File: src/rtl/ex_operand_buffer_if.sv
// Handshake bundle between decode, the operand buffer, write-back and the ALU.
// The slave modport is the buffer's view; master is the surrounding pipeline.
interface ex_operand_buffer_if #(
  parameter int XLEN   = 32,
  parameter int RIDX_W = 5
);
  logic              in_valid;
  logic              in_ready;
  logic [XLEN-1:0]   in_src1;
  logic [XLEN-1:0]   in_src2;
  logic [XLEN-1:0]   in_imm;
  logic              in_sel_imm;
  logic [RIDX_W-1:0] in_rs1_idx;
  logic [RIDX_W-1:0] in_rs2_idx;
  logic [3:0]        in_func;
  logic [RIDX_W-1:0] in_rd;
  logic              in_wen;
  logic              wb_wen;
  logic [RIDX_W-1:0] wb_rd;
  logic [XLEN-1:0]   wb_data;
  logic              out_valid;
  logic              out_ready;
  logic [XLEN-1:0]   out_rs1;
  logic [XLEN-1:0]   out_rs2;
  logic [3:0]        out_func;
  logic [RIDX_W-1:0] out_rd;
  logic              out_wen;

  modport slave (
    input  in_valid, in_src1, in_src2, in_imm, in_sel_imm, in_rs1_idx, in_rs2_idx,
           in_func, in_rd, in_wen, wb_wen, wb_rd, wb_data, out_ready,
    output in_ready, out_valid, out_rs1, out_rs2, out_func, out_rd, out_wen
  );

  modport master (
    output in_valid, in_src1, in_src2, in_imm, in_sel_imm, in_rs1_idx, in_rs2_idx,
           in_func, in_rd, in_wen, wb_wen, wb_rd, wb_data, out_ready,
    input  in_ready, out_valid, out_rs1, out_rs2, out_func, out_rd, out_wen
  );
endinterface

File: src/rtl/ex_operand_buffer.sv
// Decode-to-execute 2-entry skid buffer with write-back bypass on captured and held operands.
// The main entry drives the ALU directly; the skid entry absorbs one beat of backpressure.
module ex_operand_buffer #(
  parameter int XLEN   = 32,
  parameter int RIDX_W = 5
) (
  input  logic                    clk,
  input  logic                    rst_n,
  input  logic                    flush,
  ex_operand_buffer_if.slave      bus
);

  typedef enum logic [1:0] {EMPTY, ONE, TWO} state_t;

  typedef struct packed {
    logic [XLEN-1:0]   src1;
    logic [XLEN-1:0]   src2;
    logic [XLEN-1:0]   imm;
    logic              sel_imm;
    logic [RIDX_W-1:0] rs1_idx;
    logic [RIDX_W-1:0] rs2_idx;
    logic [3:0]        func;
    logic [RIDX_W-1:0] rd;
    logic              wen;
  } entry_t;

  // x0 is hardwired zero, so a write-back to index 0 never forwards.
  function automatic entry_t bypass(input entry_t e, input logic wen,
                                    input logic [RIDX_W-1:0] rd,
                                    input logic [XLEN-1:0] data);
    entry_t r;
    r = e;
    if (wen && (rd != '0) && (rd == e.rs1_idx)) r.src1 = data;
    if (wen && (rd != '0) && (rd == e.rs2_idx)) r.src2 = data;
    return r;
  endfunction

  state_t state;
  entry_t main_e;
  entry_t skid_e;
  entry_t in_raw;
  entry_t in_e;
  entry_t main_byp;
  entry_t skid_byp;
  logic   in_fire;
  logic   out_fire;

  assign bus.in_ready  = (state != TWO);
  assign bus.out_valid = (state != EMPTY);
  assign in_fire       = bus.in_valid & bus.in_ready;
  assign out_fire      = bus.out_valid & bus.out_ready;

  always_comb begin
    in_raw         = '0;
    in_raw.src1    = bus.in_src1;
    in_raw.src2    = bus.in_src2;
    in_raw.imm     = bus.in_imm;
    in_raw.sel_imm = bus.in_sel_imm;
    in_raw.rs1_idx = bus.in_rs1_idx;
    in_raw.rs2_idx = bus.in_rs2_idx;
    in_raw.func    = bus.in_func;
    in_raw.rd      = bus.in_rd;
    in_raw.wen     = bus.in_wen;
    in_e     = bypass(in_raw, bus.wb_wen, bus.wb_rd, bus.wb_data);
    main_byp = bypass(main_e, bus.wb_wen, bus.wb_rd, bus.wb_data);
    skid_byp = bypass(skid_e, bus.wb_wen, bus.wb_rd, bus.wb_data);
  end

  // Held entries take the bypassed value every cycle unless overwritten below.
  always_ff @(posedge clk or negedge rst_n) begin
    if (!rst_n) begin
      state  <= EMPTY;
      main_e <= '0;
      skid_e <= '0;
    end else begin
      main_e <= main_byp;
      skid_e <= skid_byp;
      if (flush) begin
        state <= EMPTY;
      end else begin
        case (state)
          EMPTY: begin
            if (in_fire) begin
              main_e <= in_e;
              state  <= ONE;
            end
          end
          ONE: begin
            if (in_fire && out_fire) begin
              main_e <= in_e;
            end else if (in_fire) begin
              skid_e <= in_e;
              state  <= TWO;
            end else if (out_fire) begin
              state  <= EMPTY;
            end
          end
          TWO: begin
            if (out_fire) begin
              main_e <= skid_byp;
              state  <= ONE;
            end
          end
          default: state <= EMPTY;
        endcase
      end
    end
  end

  assign bus.out_rs1  = main_e.src1;
  assign bus.out_rs2  = main_e.sel_imm ? main_e.imm : main_e.src2;
  assign bus.out_func = main_e.func;
  assign bus.out_rd   = main_e.rd;
  assign bus.out_wen  = main_e.wen;

endmodule

File: src/flat_wrapper.sv
// flat-port wrapper written by rule: the top's interface ports become plain ports
module ex_operand_buffer_flat 
#(
  parameter int XLEN   = 32,
  parameter int RIDX_W = 5
)
  (clk, rst_n, flush, bus_in_valid, bus_in_src1, bus_in_src2, bus_in_imm, bus_in_sel_imm, bus_in_rs1_idx, bus_in_rs2_idx, bus_in_func, bus_in_rd, bus_in_wen, bus_wb_wen, bus_wb_rd, bus_wb_data, bus_out_ready, bus_in_ready, bus_out_valid, bus_out_rs1, bus_out_rs2, bus_out_func, bus_out_rd, bus_out_wen);
  ex_operand_buffer_if #(.XLEN(XLEN), .RIDX_W(RIDX_W)) bus_i ();
  input  logic clk;
  input  logic rst_n;
  input  logic flush;
  input wire logic [$bits(bus_i.in_valid)-1:0] bus_in_valid;
  input wire logic [$bits(bus_i.in_src1)-1:0] bus_in_src1;
  input wire logic [$bits(bus_i.in_src2)-1:0] bus_in_src2;
  input wire logic [$bits(bus_i.in_imm)-1:0] bus_in_imm;
  input wire logic [$bits(bus_i.in_sel_imm)-1:0] bus_in_sel_imm;
  input wire logic [$bits(bus_i.in_rs1_idx)-1:0] bus_in_rs1_idx;
  input wire logic [$bits(bus_i.in_rs2_idx)-1:0] bus_in_rs2_idx;
  input wire logic [$bits(bus_i.in_func)-1:0] bus_in_func;
  input wire logic [$bits(bus_i.in_rd)-1:0] bus_in_rd;
  input wire logic [$bits(bus_i.in_wen)-1:0] bus_in_wen;
  input wire logic [$bits(bus_i.wb_wen)-1:0] bus_wb_wen;
  input wire logic [$bits(bus_i.wb_rd)-1:0] bus_wb_rd;
  input wire logic [$bits(bus_i.wb_data)-1:0] bus_wb_data;
  input wire logic [$bits(bus_i.out_ready)-1:0] bus_out_ready;
  output wire logic [$bits(bus_i.in_ready)-1:0] bus_in_ready;
  output wire logic [$bits(bus_i.out_valid)-1:0] bus_out_valid;
  output wire logic [$bits(bus_i.out_rs1)-1:0] bus_out_rs1;
  output wire logic [$bits(bus_i.out_rs2)-1:0] bus_out_rs2;
  output wire logic [$bits(bus_i.out_func)-1:0] bus_out_func;
  output wire logic [$bits(bus_i.out_rd)-1:0] bus_out_rd;
  output wire logic [$bits(bus_i.out_wen)-1:0] bus_out_wen;
  assign bus_i.in_valid = bus_in_valid;
  assign bus_i.in_src1 = bus_in_src1;
  assign bus_i.in_src2 = bus_in_src2;
  assign bus_i.in_imm = bus_in_imm;
  assign bus_i.in_sel_imm = bus_in_sel_imm;
  assign bus_i.in_rs1_idx = bus_in_rs1_idx;
  assign bus_i.in_rs2_idx = bus_in_rs2_idx;
  assign bus_i.in_func = bus_in_func;
  assign bus_i.in_rd = bus_in_rd;
  assign bus_i.in_wen = bus_in_wen;
  assign bus_i.wb_wen = bus_wb_wen;
  assign bus_i.wb_rd = bus_wb_rd;
  assign bus_i.wb_data = bus_wb_data;
  assign bus_i.out_ready = bus_out_ready;
  assign bus_in_ready = bus_i.in_ready;
  assign bus_out_valid = bus_i.out_valid;
  assign bus_out_rs1 = bus_i.out_rs1;
  assign bus_out_rs2 = bus_i.out_rs2;
  assign bus_out_func = bus_i.out_func;
  assign bus_out_rd = bus_i.out_rd;
  assign bus_out_wen = bus_i.out_wen;
  ex_operand_buffer #(.XLEN(XLEN), .RIDX_W(RIDX_W)) u_core (.clk(clk), .rst_n(rst_n), .flush(flush), .bus(bus_i));
endmodule
File: config.mk
export PLATFORM = ihp-sg13g2
export DESIGN_NAME = ex_operand_buffer_flat
export DESIGN_NICKNAME = d
export VERILOG_FILES = /design/src/rtl/ex_operand_buffer_if.sv /design/src/rtl/ex_operand_buffer.sv /design/src/flat_wrapper.sv
export SDC_FILE = /design/constraint.sdc
export NUM_CORES = 1
export LEC_CHECK = 0
export ABC_AREA = 1
export BUFFER_PORTS_ARGS = -buffer_cell sg13g2_buf_2
export CAP_MARGIN = 15
export CORE_MARGIN = 20
export CORE_UTILIZATION = 40
export CTS_BUF_LIST = sg13g2_buf_2 sg13g2_buf_4 sg13g2_buf_8
export CTS_CLUSTER_SIZE = 4
export DETAILED_ROUTE_END_ITERATION = 16
export GPL_TIMING_DRIVEN = 0
export SKIP_LAST_GASP = 1
export SYNTH_ARGS = -nofsm -noshare
export SYNTH_HDL_FRONTEND = slang
export SYNTH_SLANG_ARGS = --single-unit
export TNS_END_PERCENT = 10
File: constraint.sdc
create_clock -name clk -period 1.1 [get_ports clk]
set_input_delay 0.055 -clock clk [delete_from_list [all_inputs] [get_ports clk]]
set_output_delay 0.055 -clock clk [all_outputs]
set_load 0.05 [all_outputs]
### Word-level counts from Yosys, hierarchy flattened

Index checks and enable logic that the tools add are counted.

* output and inout bits: 76
* input bits: 160
* register bits after elaboration: 236

* equal/unequal tests: 16
* bitwise operators: 4
* reductions and logical operators: 15
* multiplexer cells: 23

Operators by type and width (count)
* 117-bit two-way mux: 8
* 117-bit one-hot mux with 3 select lines: 1
* 32-bit two-way mux: 7
* 5-bit equality test: 6
* 2-bit two-way mux: 6
* 1-bit logical AND: 8
* 4-bit AND reduction: 2
* 2-bit by 1-bit inequality test with 1-bit output (second input constant): 3
* 3-bit by 2-bit inequality test with 1-bit output (second input constant): 2
* 2-bit one-hot mux with 3 select lines: 1
* 5-bit AND reduction: 1
* 5-bit nonzero test: 1
* 4-bit by 2-bit inequality test with 1-bit output (second input constant): 1
* 3-bit inequality test (second input constant): 1
* 3-bit nonzero test: 1
* 1-bit AND: 2
* 2-bit by 1-bit equality test with 1-bit output (second input constant): 1
* 2-bit equality test (second input constant): 1
* 2-bit zero test: 1
* 2-bit inequality test (second input constant): 1
* 1-bit NOT: 2
* 2-bit nonzero test: 1

### Longest topological paths before layout

Gate-level depths: netlist of run 1.

* word-level depth: 8
* mapped depth: 12
* mapped depth without buffers: 9

### Least setup slack after synthesis of run 1

No wires, ideal clock.

* kind: register to register
* start point: reg u_core.state[0]
* end point: reg u_core.skid_e (netlist bit u_core.skid_byp[16])
* path buffers: 3
* cell stages (with the launch flop): 9
* data required time: 0.982 ns
* arrival time: 1.135 ns
* period minus slack after synthesis: 1.253 ns
* path slack: -0.153 ns
* cell sequence: dfrbpq_1 -> inv_2 -> nand2_1 -> nand2_1 -> nand4_1 -> buf_1 -> buf_2 -> buf_2 -> mux2_1

* word-level cells in the longest chain between the ends: 5

RTL lines
* from (decl): line ex_operand_buffer.sv:38 `state_t state;`
* from (signal assigned): line ex_operand_buffer.sv:72 `state <= EMPTY;`
* from (signal assigned): line ex_operand_buffer.sv:79 `state <= EMPTY;`
* from (signal assigned): line ex_operand_buffer.sv:85 `state <= ONE;`
* 2-bit nonzero test: line ex_operand_buffer.sv:49 `assign bus.out_valid = (state != EMPTY);`
* named net bus_out_valid: line flat_wrapper.sv:27 `output wire logic [$bits(bus_i.out_valid)-1:0] bus_out_valid;`
* 1-bit AND: line ex_operand_buffer.sv:51 `assign out_fire = bus.out_valid & bus.out_ready;`
* 1-bit logical AND: line ex_operand_buffer.sv:89 `if (in_fire && out_fire) begin`
* 1-bit NOT (no line)
* 4-bit AND reduction (no line)
* to (signal assigned): line ex_operand_buffer.sv:77 `skid_e <= skid_byp;`
* to (signal assigned): line ex_operand_buffer.sv:92 `skid_e <= in_e;`
* to (decl): line ex_operand_buffer.sv:40 `entry_t skid_e;`

The timed path passes the listed nets, and every way through them passes these cells.
A chain may end at the register's enable or synchronous reset.

### Worst setup path in the final report of run 1

* start point: reg u_core.skid_e (netlist bit u_core.skid_byp[16])
* end point: reg u_core.main_e (netlist bit u_core.bus.out_rs1[4])

* word-level cells in the longest chain between the ends: 6

RTL lines
* 5-bit equality test: line ex_operand_buffer.sv:33 `if (wen && (rd != '0) && (rd == e.rs1_idx)) r.src1 = data;`
* 1-bit logical AND: line ex_operand_buffer.sv:33
* 32-bit two-way mux: line ex_operand_buffer.sv:33
* 117-bit two-way mux: line ex_operand_buffer.sv:99 `if (out_fire) begin`
* 117-bit one-hot mux with 3 select lines: line ex_operand_buffer.sv:81 `case (state)`
* 117-bit two-way mux: line ex_operand_buffer.sv:78 `if (flush) begin`
* to (signal assigned): line ex_operand_buffer.sv:76 `main_e <= main_byp;`
* to (signal assigned): line ex_operand_buffer.sv:84 `main_e <= in_e;`
* to (signal assigned): line ex_operand_buffer.sv:100 `main_e <= skid_byp;`
* to (decl): line ex_operand_buffer.sv:39 `entry_t main_e;`

No other way between the ends. The select of a mux whose other input is x is not followed.

==> results of run 1 <==
## cells in the final DEF (no fill, tap or decap), types with 13 or more instances in the layout
cell	n
xor2_1	13
nand3_1	389
nand2b_2	61
buf_1	188
buf_2	297
nand2_1	332
o21ai_1	156
inv_1	132
nand2_2	180
dlygate4sd3_1	75
a22oi_1	53
xnor2_1	17
mux2_1	53
buf_16	26
nand2b_1	34
buf_8	143
buf_4	62
dfrbpq_1	224
## layer usage
metal | GRT usage, % | wire [µm]
Metal4 | 0.782 | 4980
Metal3 | 18.1 | 35500
Metal2 | 27.7 | 39700
Metal5 | 0 | 53
## power groups by stage
stage	Combinational [mW]	Clock [mW]	Sequential, mW
2_1_floorplan	6.56	0	16.7
5_1_grt	11.1	8.72	17.2
3_3_place_gp	8.76	0	17.0
4_1_cts	9.96	8.31	17.0
6_report	10.3	8.36	17.0
3_5_place_dp	9.21	0	17.0
## metrics by stage
stage / instance area [µm²] / power (mW) / utilization (%) / worst slack, ns / TNS, ns
6_report: 35800 / 35.7 / 53.6 / -0.344 / -58.07
5_1_grt: 35800 / 37.0 / 53.6 / -0.393 / -79.36
4_1_cts: 34900 / 35.2 / 52.3 / -0.334 / -69.76
3_5_place_dp: 30400 / 26.2 / 45.5 / -1.09 / -161.93
3_3_place_gp: 29200 / 25.8 / 43.7 / -2.27 / -547.78
2_1_floorplan: 27100 / 23.3 / - / -0.0275 / -1.94
## cell type report
| type | instances | share of cell area, % |
|---|---|---|
| multi-input combinational | 1305 | 35.4 |
| sequential | 236 | 32.4 |
| timing repair buffer | 527 | 17.4 |
| buffer | 183 | 7.23 |
| clock buffer | 81 | 5.34 |
| inverter | 138 | 2.16 |
## worst register-to-register path: stages (launching register included)
cell and delay, ns:
dfrbpq_2 0.18, xor2_1 0.11, nor2_1 0.07, nor2b_2 0.20
buf_8 0.13, nand2_2 0.13, buf_8 0.12, buf_2 0.09
nand2b_2 0.04, nand3_1 0.08, nand2_2 0.06, nand2_2 0.05
nand2_1 0.04
## cell usage after synthesis (all sizes together), types with 7 or more instances
cell type / instances / area [µm²]
a22oi: 53 / 575
buf: 183 / 2230
dfrbpq: 236 / 11600
inv: 138 / 758
mux2: 53 / 962
nand2: 512 / 4250
nand2b: 95 / 1190
nand3: 389 / 3530
nor2: 7 / 54.4
o21ai: 156 / 1420
xnor2: 17 / 247
xor2: 13 / 189
## sequential cells by signal, summed over array words and instances (netlist names)
| signal | count |
|---|---|
| u_core.bus.out_rs1 | 32 |
| u_core.bus.out_func | 4 |
| u_core.main_e | 32 |
| u_core.bus.out_rd | 5 |
| u_core.main_byp | 43 |
| u_core.bus.out_wen | 1 |
| u_core.skid_e | 64 |
| u_core.skid_byp | 53 |
| u_core.state | 2 |
## cells by family after synthesis
logic type / count (synthesis)
AO/OA/AOI/OAI: 211
XOR/XNOR: 30
buffers and inverters: 321
flip-flops: 236
multiplexers: 53
AND/OR/NAND/NOR: 1011
## worst paths after layout
path	from	to	slack [ns]	cells past startpoint
setup / recovery	u_core.skid_byp[16]	u_core.bus.out_rs1[4]	-0.34	12
hold / removal	bus_in_src2[27]	u_core.skid_e[80]	0.01	5
setup reg to reg	u_core.skid_byp[16]	u_core.bus.out_rs1[4]	-0.34	12
hold reg to reg	u_core.main_byp[35]	u_core.main_byp[35]	0.29	2
max in group asynchronous	rst_n	u_core.skid_byp[1]	-0.15	6
min in group asynchronous	rst_n	u_core.skid_byp[25]	0.33	3
## repair_timing
action	4_1_cts	5_1_grt
hold buffers	72	3
endpoints found under the hold margin	126	3
resized for setup	198	97
pin swaps	10	19
setup buffers	35	26
setup endpoints to repair	283	284
==> summary.txt, run 1 <==
N_diodes = 0
Power Internal = 26.1 mW
CTS tree = built
GRT Util Overall = 11.4%
Peak Freq = 692 MHz
Max-fanout violation count = 1
Worst skew pair latency = 0.33 ns
CP dominant cell by count = nand2_2
Row count = 68
ANT nets after route = 0
Worst Setup End Kind = register
CTS Buffer Depth = 3
Global route overflow = 0
Vias per cell = 6.12
Die span in x = 300 µm
First-pass GRT wire length = 116 mm
Total number of vias = 15106
RSZ-0062 raised after global routing = yes
PortBufs = 230
Slew @ Worst Pin = 0.317 ns
Startpoint Class = register
Placed Cells = 2260
Critical path's largest stage delay = 0.20 ns
Failing checks = fanout limit, setup timing
Crit path kind = reg -> reg
Pleak = 2220 nW
Fin. Hold Viols = 0
Max-Cap Viols = 0
Post-synthesis mux area share = 3.55%
CTS sink count = 236
Cts bufs inserted = 76
Worst hold slack = 0.0131 ns
I/O pin count = 236
Seq/Total Area, Yosys = 42.7%
Cells after Synth = 1862
Max-slew violations = 0
Root Driver = buf_8
Worst path bufs/invs = 3
Sequential group share of total power = 47.6%
Peak VDD IR = 21.5 mV
Synth Cell Area = 27100 µm²
CP Cell Sequence = xor2_1, nor2_1, nor2b_2, buf_8, nand2_2, buf_8, buf_2, nand2b_2, nand3_1, nand2_2, nand2_2, nand2_1
CTS H-tree depth = 4
Rel. slew slack = 87.4%
Final period utilization = 131%
Clk slew on worst S/H paths = 0.03 ns
Xor/xnor share of the synthesized area = 1.61%
Synth Register Bits = 236
Worst EP required = 1.30 ns
Simple-gate share of the synthesized area = 33.7%
Area grow syn2layout = 32.1%
Synthesis Warnings = 1
Non-filler instance count after layout = 2470
DR WL/cell = 32.5 µm
DRC = 0
P per Cell Area = 998 nW/µm²
Fraction of layout cells with a size suffix above 1 = 32.2%
Worst min path class = in -> reg
Vias in the first global route = 15363
# nets final = 2627
Largest family of logic cells by synthesized area = simple AND/OR/NAND/NOR gates
Library cells used by synthesis = 25
Area of the multi-input gates = 12700 µm²
Psw = 9.57 mW
Setup ws final = -0.344 ns
Die area = 90100 µm²
Slowest cell on the critical path = nor2b_2
Starting density of the core = 40.6%
Layout fillers = 3791
Compound-gate portion of the synthesized area = 7.42%
Storage element area = 11600 µm²
DP Wirelength = 63.6 mm
Syn avg cell area = 14.5 µm²
Delay-heaviest family, CP = simple AND/OR/NAND/NOR gates
Final setup fails = 272
Post-synth top flop = dfrbpq_1
TritonRoute pass-1 iters = 4
Well Taps = 0
Initial antenna violation count = 0
Routability Congestion = 0.527
Largest net degree at the start of global routing = 17
Core area = 66700 µm²
Worst-path fanout max = 6
Total length of routed wires = 80.2 mm
Switch share = 26.8%
Die Ht = 300 µm
Combinational Power Share = 29.0%
DR iter-0 viols = 842
Tmin final = 1.44 ns
Clock Skews = 0.0133 ns
Clock Power Share = 23.4%
Crit path DAT = 1.64 ns
Status = finished with violations
Syn Nets = 2022
(Power assumes the default switching activity.)
==> inputs of run 2 (changes only) <==
--- a/config.mk
+++ b/config.mk
@@ -13,7 +13,7 @@
 export CTS_BUF_LIST = sg13g2_buf_2 sg13g2_buf_4 sg13g2_buf_8
 export CTS_CLUSTER_SIZE = 4
 export DETAILED_ROUTE_END_ITERATION = 16
-export GPL_TIMING_DRIVEN = 0
+export GPL_TIMING_DRIVEN = 1
 export SKIP_LAST_GASP = 1
 export SYNTH_ARGS = -nofsm -noshare
 export SYNTH_HDL_FRONTEND = slang
==> run 2 against run 1 <==
Effect of this change: the flow still finishes with violations (fanout limit, setup timing); sequential share of layout area is 0.90 points lower; clock power is 1% lower; sequential power hardly changed; clock-buffer cell count stayed put; non-clock buffer count is 139 higher; first-iteration DRC count is 14% lower; via count is 0.79% lower; sequential cell count stayed put; die area stayed put.
==> summary.txt, run 2 (synthesis gave the netlist of run 1 again) <==
Starting density of the core = 40.6% (unchanged)
Psw = 9.24 mW (was 9.57 mW)
Delay-heaviest family, CP = buffers and inverters (was simple AND/OR/NAND/NOR gates)
Total length of routed wires = 71.1 mm (was 80.2 mm)
Worst EP required = 1.28 ns (was 1.30 ns)
CTS H-tree depth = 4 (unchanged)
Row count = 68 (unchanged)
Hold Path Depth = 5 (unchanged)
Worst r2r path cells = 12 (unchanged)
Largest net degree at the start of global routing = 17 (unchanged)
Critical path's largest stage delay = 0.18 ns (was 0.20 ns)
Area grow syn2layout = 35.8% (was 32.1%)
Final setup fails = 227 (was 272)
Root Driver = buf_8 (unchanged)
Failing checks = fanout limit, setup timing (unchanged)
Metal4 GRT Util = 0.110% (was 0.782%)
Setup TNS = -17.29 ns (was -58.07 ns)
Most common cell after layout, fill and taps aside = nand3_1 (unchanged)
Slew @ Worst Pin = 0.321 ns (was 0.317 ns)
Top Usage Layer GRT = Metal2 (unchanged)
Worst Setup End Kind = register (unchanged)
Largest register FFs = 64 (unchanged)
Fraction of layout cells with a size suffix above 1 = 29.6% (was 32.2%)
DP Wirelength = 55.7 mm (was 63.6 mm)
Placed Instance Area = 32900 µm² (was 30400 µm²)
DR iter-0 viols = 720 (was 842)
Routability Congestion = 0.527 (about the same)
Worst-path fanout max = 5 (was 6)
Pleak = 2170 nW (was 2220 nW)
Power Total = 35.4 mW (was 35.7 mW)
N_diodes = 0 (unchanged)
Max-slew violations = 0 (unchanged)
Well Taps = 0 (unchanged)
Clk slew on worst S/H paths = 0.02 ns (was 0.03 ns)
Max-fanout violation count = 1 (unchanged)
ANT nets after route = 0 (unchanged)
PortBufs = 235 (was 230)
Crit path kind = reg -> reg (unchanged)
DR WL/cell = 27.2 µm (was 32.5 µm)
Core area = 66700 µm² (unchanged)
Peak Freq = 779 MHz (was 692 MHz)
Vias per cell = 5.74 (was 6.12)
Switch share = 26.1% (was 26.8%)
Initial antenna violation count = 0 (unchanged)
Sequential group share of total power = 47.8% (was 47.6%)
Power Internal = 26.2 mW (was 26.1 mW)
Fin. Hold Viols = 0 (unchanged)
Worst skew pair latency = 0.33 ns (about the same)
Worst min path class = in -> reg (unchanged)
Peak VDD IR = 40.9 mV (was 21.5 mV)
Die Ht = 300 µm (unchanged)
Total number of vias = 14986 (was 15106)
Startpoint Class = register (unchanged)
CTS sink count = 236 (unchanged)
GRT Util Overall = 10.2% (was 11.4%)
P per Cell Area = 963 nW/µm² (was 998 nW/µm²)
DP Worst Slack = -0.369 ns (was -1.09 ns)
Non-filler instance count after layout = 2609 (was 2470)
Metal3 track utilization from global routing = 16.9% (was 18.1%)
Rel. slew slack = 87.2% (was 87.4%)
Max-Cap Viols = 0 (unchanged)
Die area = 90100 µm² (unchanged)
Setup ws final = -0.184 ns (was -0.344 ns)
Cell area after layout = 36800 µm² (was 35800 µm²)
Cts bufs inserted = 76 (unchanged)
Crit path DAT = 1.47 ns (was 1.64 ns)
CP Cell Sequence = inv_4, nand2_2, buf_1, buf_1, buf_1, buf_1, buf_1, buf_1, buf_1, o21ai_1, nand3_1, o21ai_1 (was xor2_1, nor2_1, nor2b_2, buf_8, nand2_2, buf_8, buf_2, nand2b_2, nand3_1, nand2_2, nand2_2, nand2_1)
Global route overflow = 0 (unchanged)
Placed Cells = 2425 (was 2260)
CTS Buffer Depth = 3 (unchanged)
Clock Power Share = 23.4% (about the same)
Metal2 Usage GRT = 24.4% (was 27.7%)
CP dominant cell by count = buf_1 (was nand2_2)
Top reg by flops = u_core.skid_e (unchanged)
First-pass GRT wire length = 107 mm (was 116 mm)
Commonest cells after routing, fill and taps aside = nand3_1, nand2_1, buf_1 (was nand3_1, nand2_1, buf_2)
Final period utilization = 117% (was 131%)
Clock Skews = 0.0111 ns (was 0.0133 ns)
CTS tree = built (unchanged)
Slowest cell on the critical path = dfrbpq_2 (was nor2b_2)
Combinational Power Share = 28.8% (was 29.0%)
Worst hold slack = 0.0264 ns (was 0.0131 ns)
Worst path bufs/invs = 8 (was 3)
Vias in the first global route = 15447 (was 15363)
Final Util = 55.1% (was 53.6%)
RSZ-0062 raised after global routing = yes (unchanged)
Status = finished with violations (unchanged)
TritonRoute pass-1 iters = 5 (was 4)
# nets final = 2766 (was 2627)
Crit path depth = 12 (unchanged)
DRC = 0 (unchanged)
I/O pin count = 236 (unchanged)
Die span in x = 300 µm (unchanged)
Tmin final = 1.28 ns (was 1.44 ns)
run 2: final cells by class:
type                            count  area (µm²)
Fill cell                        3774       30000
Multi-Input combinational cell   1305       12500
Sequential cell                   236       11600
Inverter                          138         769
Clock buffer                       81        1910
Timing Repair Buffer              849        9960
run 2: metal layers:
metal   share of wire, %  vias to the layer above  wire length, µm
Metal1                 -                     7787                -
Metal2                51                     6807            36600
Metal3                45                      387            32200
Metal4               3.2                        5             2250
Metal5             0.037                        -               26
run 2: final timing paths:
path	end	slack [ns]	from
setup / recovery	u_core.state[0]	-0.18	u_core.state[1]
hold / removal	u_core.skid_e[59]	0.03	bus_in_src2[6]
max in group asynchronous	u_core.skid_e[69]	0.50	rst_n
hold reg to reg	u_core.main_byp[29]	0.29	u_core.main_byp[29]
setup reg to reg	u_core.state[0]	-0.18	u_core.state[1]
min in group asynchronous	u_core.skid_byp[23]	0.19	rst_n
run 2: worst reg2reg max path, stage delays in order, from the launching register on:
cell,delay (ns)
dfrbpq_2,0.18
inv_4,0.04
nand2_2,0.06
buf_1,0.07
buf_1,0.06
buf_1,0.08
buf_1,0.07
buf_1,0.07
buf_1,0.07
buf_1,0.08
o21ai_1,0.18
nand3_1,0.12
o21ai_1,0.07
run 2: what timing repair did:
item                                    4_1_cts  5_1_grt
gates resized for setup                      48       22
setup buffers                                16        9
endpoints found under the setup margin      256      265
pin swaps                                    11       11
hold endpoints to repair                    123        0
hold buffers                                 78        0
run 2: power groups by stage:
| stage | Clock (mW) | Sequential [mW] | Combinational, mW |
|---|---|---|---|
| finish | 8.27 | 16.9 | 10.2 |
| global route | 8.68 | 17.1 | 11.1 |
| CTS | 8.30 | 16.9 | 10.1 |
| detailed placement | 0 | 17.0 | 9.70 |
| global placement | 0 | 16.9 | 9.47 |
| floorplan | 0 | 16.7 | 6.56 |
==> inputs of run 3 (changes only) <==
--- a/config.mk
+++ b/config.mk
@@ -13,8 +13,7 @@
 export CTS_BUF_LIST = sg13g2_buf_2 sg13g2_buf_4 sg13g2_buf_8
 export CTS_CLUSTER_SIZE = 4
 export DETAILED_ROUTE_END_ITERATION = 16
-export GPL_TIMING_DRIVEN = 1
-export SKIP_LAST_GASP = 1
+export GPL_TIMING_DRIVEN = 0
 export SYNTH_ARGS = -nofsm -noshare
 export SYNTH_HDL_FRONTEND = slang
 export SYNTH_SLANG_ARGS = --single-unit
==> run 3 against run 2 <==
Effect of this change: the run still ends with fanout limit, setup timing unresolved; critical path type unchanged; highest routed layer unchanged; cell area increased by 1.1%; first-iteration DRC count is 36% higher; sequential cell count is the same; core utilization up 0.61 points; total power up 3.2%; final cell count is 5.4% lower; critical endpoint is now u_core.main_byp[38]; non-clock buffer count down 140; fmax shrank 12%; clock power increased by 1%.
==> summary.txt, run 3 (synthesis gave the netlist of run 1 again) <==
Status = finished with violations (unchanged)
Failing checks = fanout limit, setup timing (unchanged)
Fraction of layout cells with a size suffix above 1 = 34.3% (was 29.6%)
Routability Congestion = 0.527 (about the same)
DP Wirelength = 63.6 mm (was 55.7 mm)
Clock Skews = 0.0127 ns (was 0.0111 ns)
Final Util = 55.7% (was 55.1%)
Vias in the first global route = 15417 (was 15447)
Fin. Hold Viols = 0 (unchanged)
Slowest cell on the critical path = dfrbpq_2 (unchanged)
Area of the multi-input gates = 12800 µm² (was 12500 µm²)
Top reg by flops = u_core.skid_e (unchanged)
Largest net degree at the start of global routing = 17 (unchanged)
Top Usage Layer GRT = Metal2 (unchanged)
Worst hold slack = 0.0198 ns (was 0.0264 ns)
Metal3 track utilization from global routing = 18.1% (was 16.9%)
RSZ-0062 raised after global routing = yes (unchanged)
Vias per cell = 6.14 (was 5.74)
Worst path bufs/invs = 9 (was 8)
Setup TNS = -54.46 ns (was -17.29 ns)
Rel. slew slack = 87.1% (was 87.2%)
Max-fanout violation count = 1 (unchanged)
Cell area after layout = 37200 µm² (was 36800 µm²)
Metal4 GRT Util = 0.725% (was 0.110%)
GRT Util Overall = 11.5% (was 10.2%)
Slew @ Worst Pin = 0.322 ns (was 0.321 ns)
Well Taps = 0 (unchanged)
CTS Buffer Depth = 3 (unchanged)
Starting density of the core = 40.6% (unchanged)
Worst Setup End Kind = register (unchanged)
CP Cell Sequence = inv_4, o21ai_1, inv_1, buf_8, buf_16, o21ai_1, buf_4, buf_16, buf_16, buf_8, buf_8, nand2_1, o21ai_1 (was inv_4, nand2_2, buf_1, buf_1, buf_1, buf_1, buf_1, buf_1, buf_1, o21ai_1, nand3_1, o21ai_1)
Total number of vias = 15161 (was 14986)
CTS H-tree depth = 4 (unchanged)
P per Cell Area = 983 nW/µm² (was 963 nW/µm²)
Largest register FFs = 64 (unchanged)
CTS sink count = 236 (unchanged)
ANT nets after route = 0 (unchanged)
Placed Instance Area = 30400 µm² (was 32900 µm²)
I/O pin count = 236 (unchanged)
# nets final = 2626 (was 2766)
Layout fillers = 3631 (was 3774)
First-pass GRT wire length = 117 mm (was 107 mm)
Delay-heaviest family, CP = buffers and inverters (unchanged)
Peak VDD IR = 23.0 mV (was 40.9 mV)
Worst EP required = 1.29 ns (was 1.28 ns)
Die area = 90100 µm² (unchanged)
Die span in x = 300 µm (unchanged)
Commonest cells after routing, fill and taps aside = nand3_1, nand2_1, buf_2 (was nand3_1, nand2_1, buf_1)
DR iter-0 viols = 976 (was 720)
Area grow syn2layout = 37.3% (was 35.8%)
DRC = 0 (unchanged)
Row count = 68 (unchanged)
Worst-path fanout max = 8 (was 5)
Pleak = 2190 nW (was 2170 nW)
Global route overflow = 0 (unchanged)
Non-filler instance count after layout = 2469 (was 2609)
Max-slew violations = 0 (unchanged)
Total length of routed wires = 81.0 mm (was 71.1 mm)
Storage element area = 11600 µm² (about the same)
CTS tree = built (unchanged)
Root Driver = buf_8 (unchanged)
Placed Cells = 2260 (was 2425)
Crit path DAT = 1.65 ns (was 1.47 ns)
N_diodes = 0 (unchanged)
Final period utilization = 132% (was 117%)
Core area = 66700 µm² (unchanged)
Clk slew on worst S/H paths = 0.03 ns (was 0.02 ns)
Startpoint Class = register (unchanged)
Metal2 Usage GRT = 28.4% (was 24.4%)
Initial antenna violation count = 0 (unchanged)
Max-Cap Viols = 0 (unchanged)
Most common cell after layout, fill and taps aside = nand3_1 (unchanged)
DR WL/cell = 32.8 µm (was 27.2 µm)
Setup ws final = -0.356 ns (was -0.184 ns)
DP Worst Slack = -1.09 ns (was -0.369 ns)
Critical path's largest stage delay = 0.21 ns (was 0.18 ns)
TritonRoute pass-1 iters = 5 (unchanged)
Worst skew pair latency = 0.33 ns (about the same)
Tmin final = 1.46 ns (was 1.28 ns)
Die Ht = 300 µm (unchanged)
Crit path kind = reg -> reg (unchanged)
PortBufs = 230 (was 235)
Peak Freq = 687 MHz (was 779 MHz)
Cts bufs inserted = 76 (unchanged)
Power Total = 36.5 mW (was 35.4 mW)
Worst min path class = in -> reg (unchanged)
Final setup fails = 261 (was 227)
[run 3: changes by cell type in the layout (fill, tap and decap cells not counted), sizes merged]
cell / delta
buf: -138
dlygate4sd3: -2
[run 3: power by group]
group,internal (mW),total [mW],switching [mW]
clock network,5.38,8.38,3.00
registers,16.1,17.0,0.893
logic,5.27,11.1,5.86
total,26.8,36.5,9.75
[run 3: worst paths after layout]
check                                    start                      to  slack [ns]  cells after the start
max reg2reg                    u_core.state[0]     u_core.main_byp[38]       -0.36                     13
max in group asynchronous                rst_n  u_core.bus.out_rs1[25]        0.08                      5
min reg2reg                u_core.main_byp[35]     u_core.main_byp[35]        0.28                      2
min                            bus_in_src2[27]       u_core.skid_e[80]        0.02                      5
min in group asynchronous                rst_n     u_core.skid_byp[25]        0.31                      3
max                            u_core.state[0]     u_core.main_byp[38]       -0.36                     13
[run 3: worst reg2reg max path: stages (launching register included)]
cell,delay (ns)
dfrbpq_2,0.21
inv_4,0.04
o21ai_1,0.11
inv_1,0.07
buf_8,0.08
buf_16,0.08
o21ai_1,0.13
buf_4,0.17
buf_16,0.09
buf_16,0.09
buf_8,0.08
buf_8,0.08
nand2_1,0.05
o21ai_1,0.05
[run 3: repair_timing]
action	in CTS	in global routing
pin swaps	49	45
hold buffers	72	4
endpoints found under the hold margin	126	4
setup buffers	35	22
resized for setup	378	86
endpoints found under the setup margin	283	276
[run 3: layer usage]
layer   part of all wire (%)  routed length, µm  vias to the layer above
Metal2                    50              40400                     7022
Metal3                    44              35400                      621
Metal1                     -                  -                     7511
Metal4                   6.3               5080                        7
Metal5                 0.038                 31                        -
[run 3: final cells by class]
cell class | count | area share (%)
Buffer | 183 | 7.99
Clock buffer | 81 | 5.14
Inverter | 138 | 2.07
Multi-Input combinational cell | 1305 | 34.4
Sequential cell | 236 | 31.2
Timing Repair Buffer | 526 | 19.3
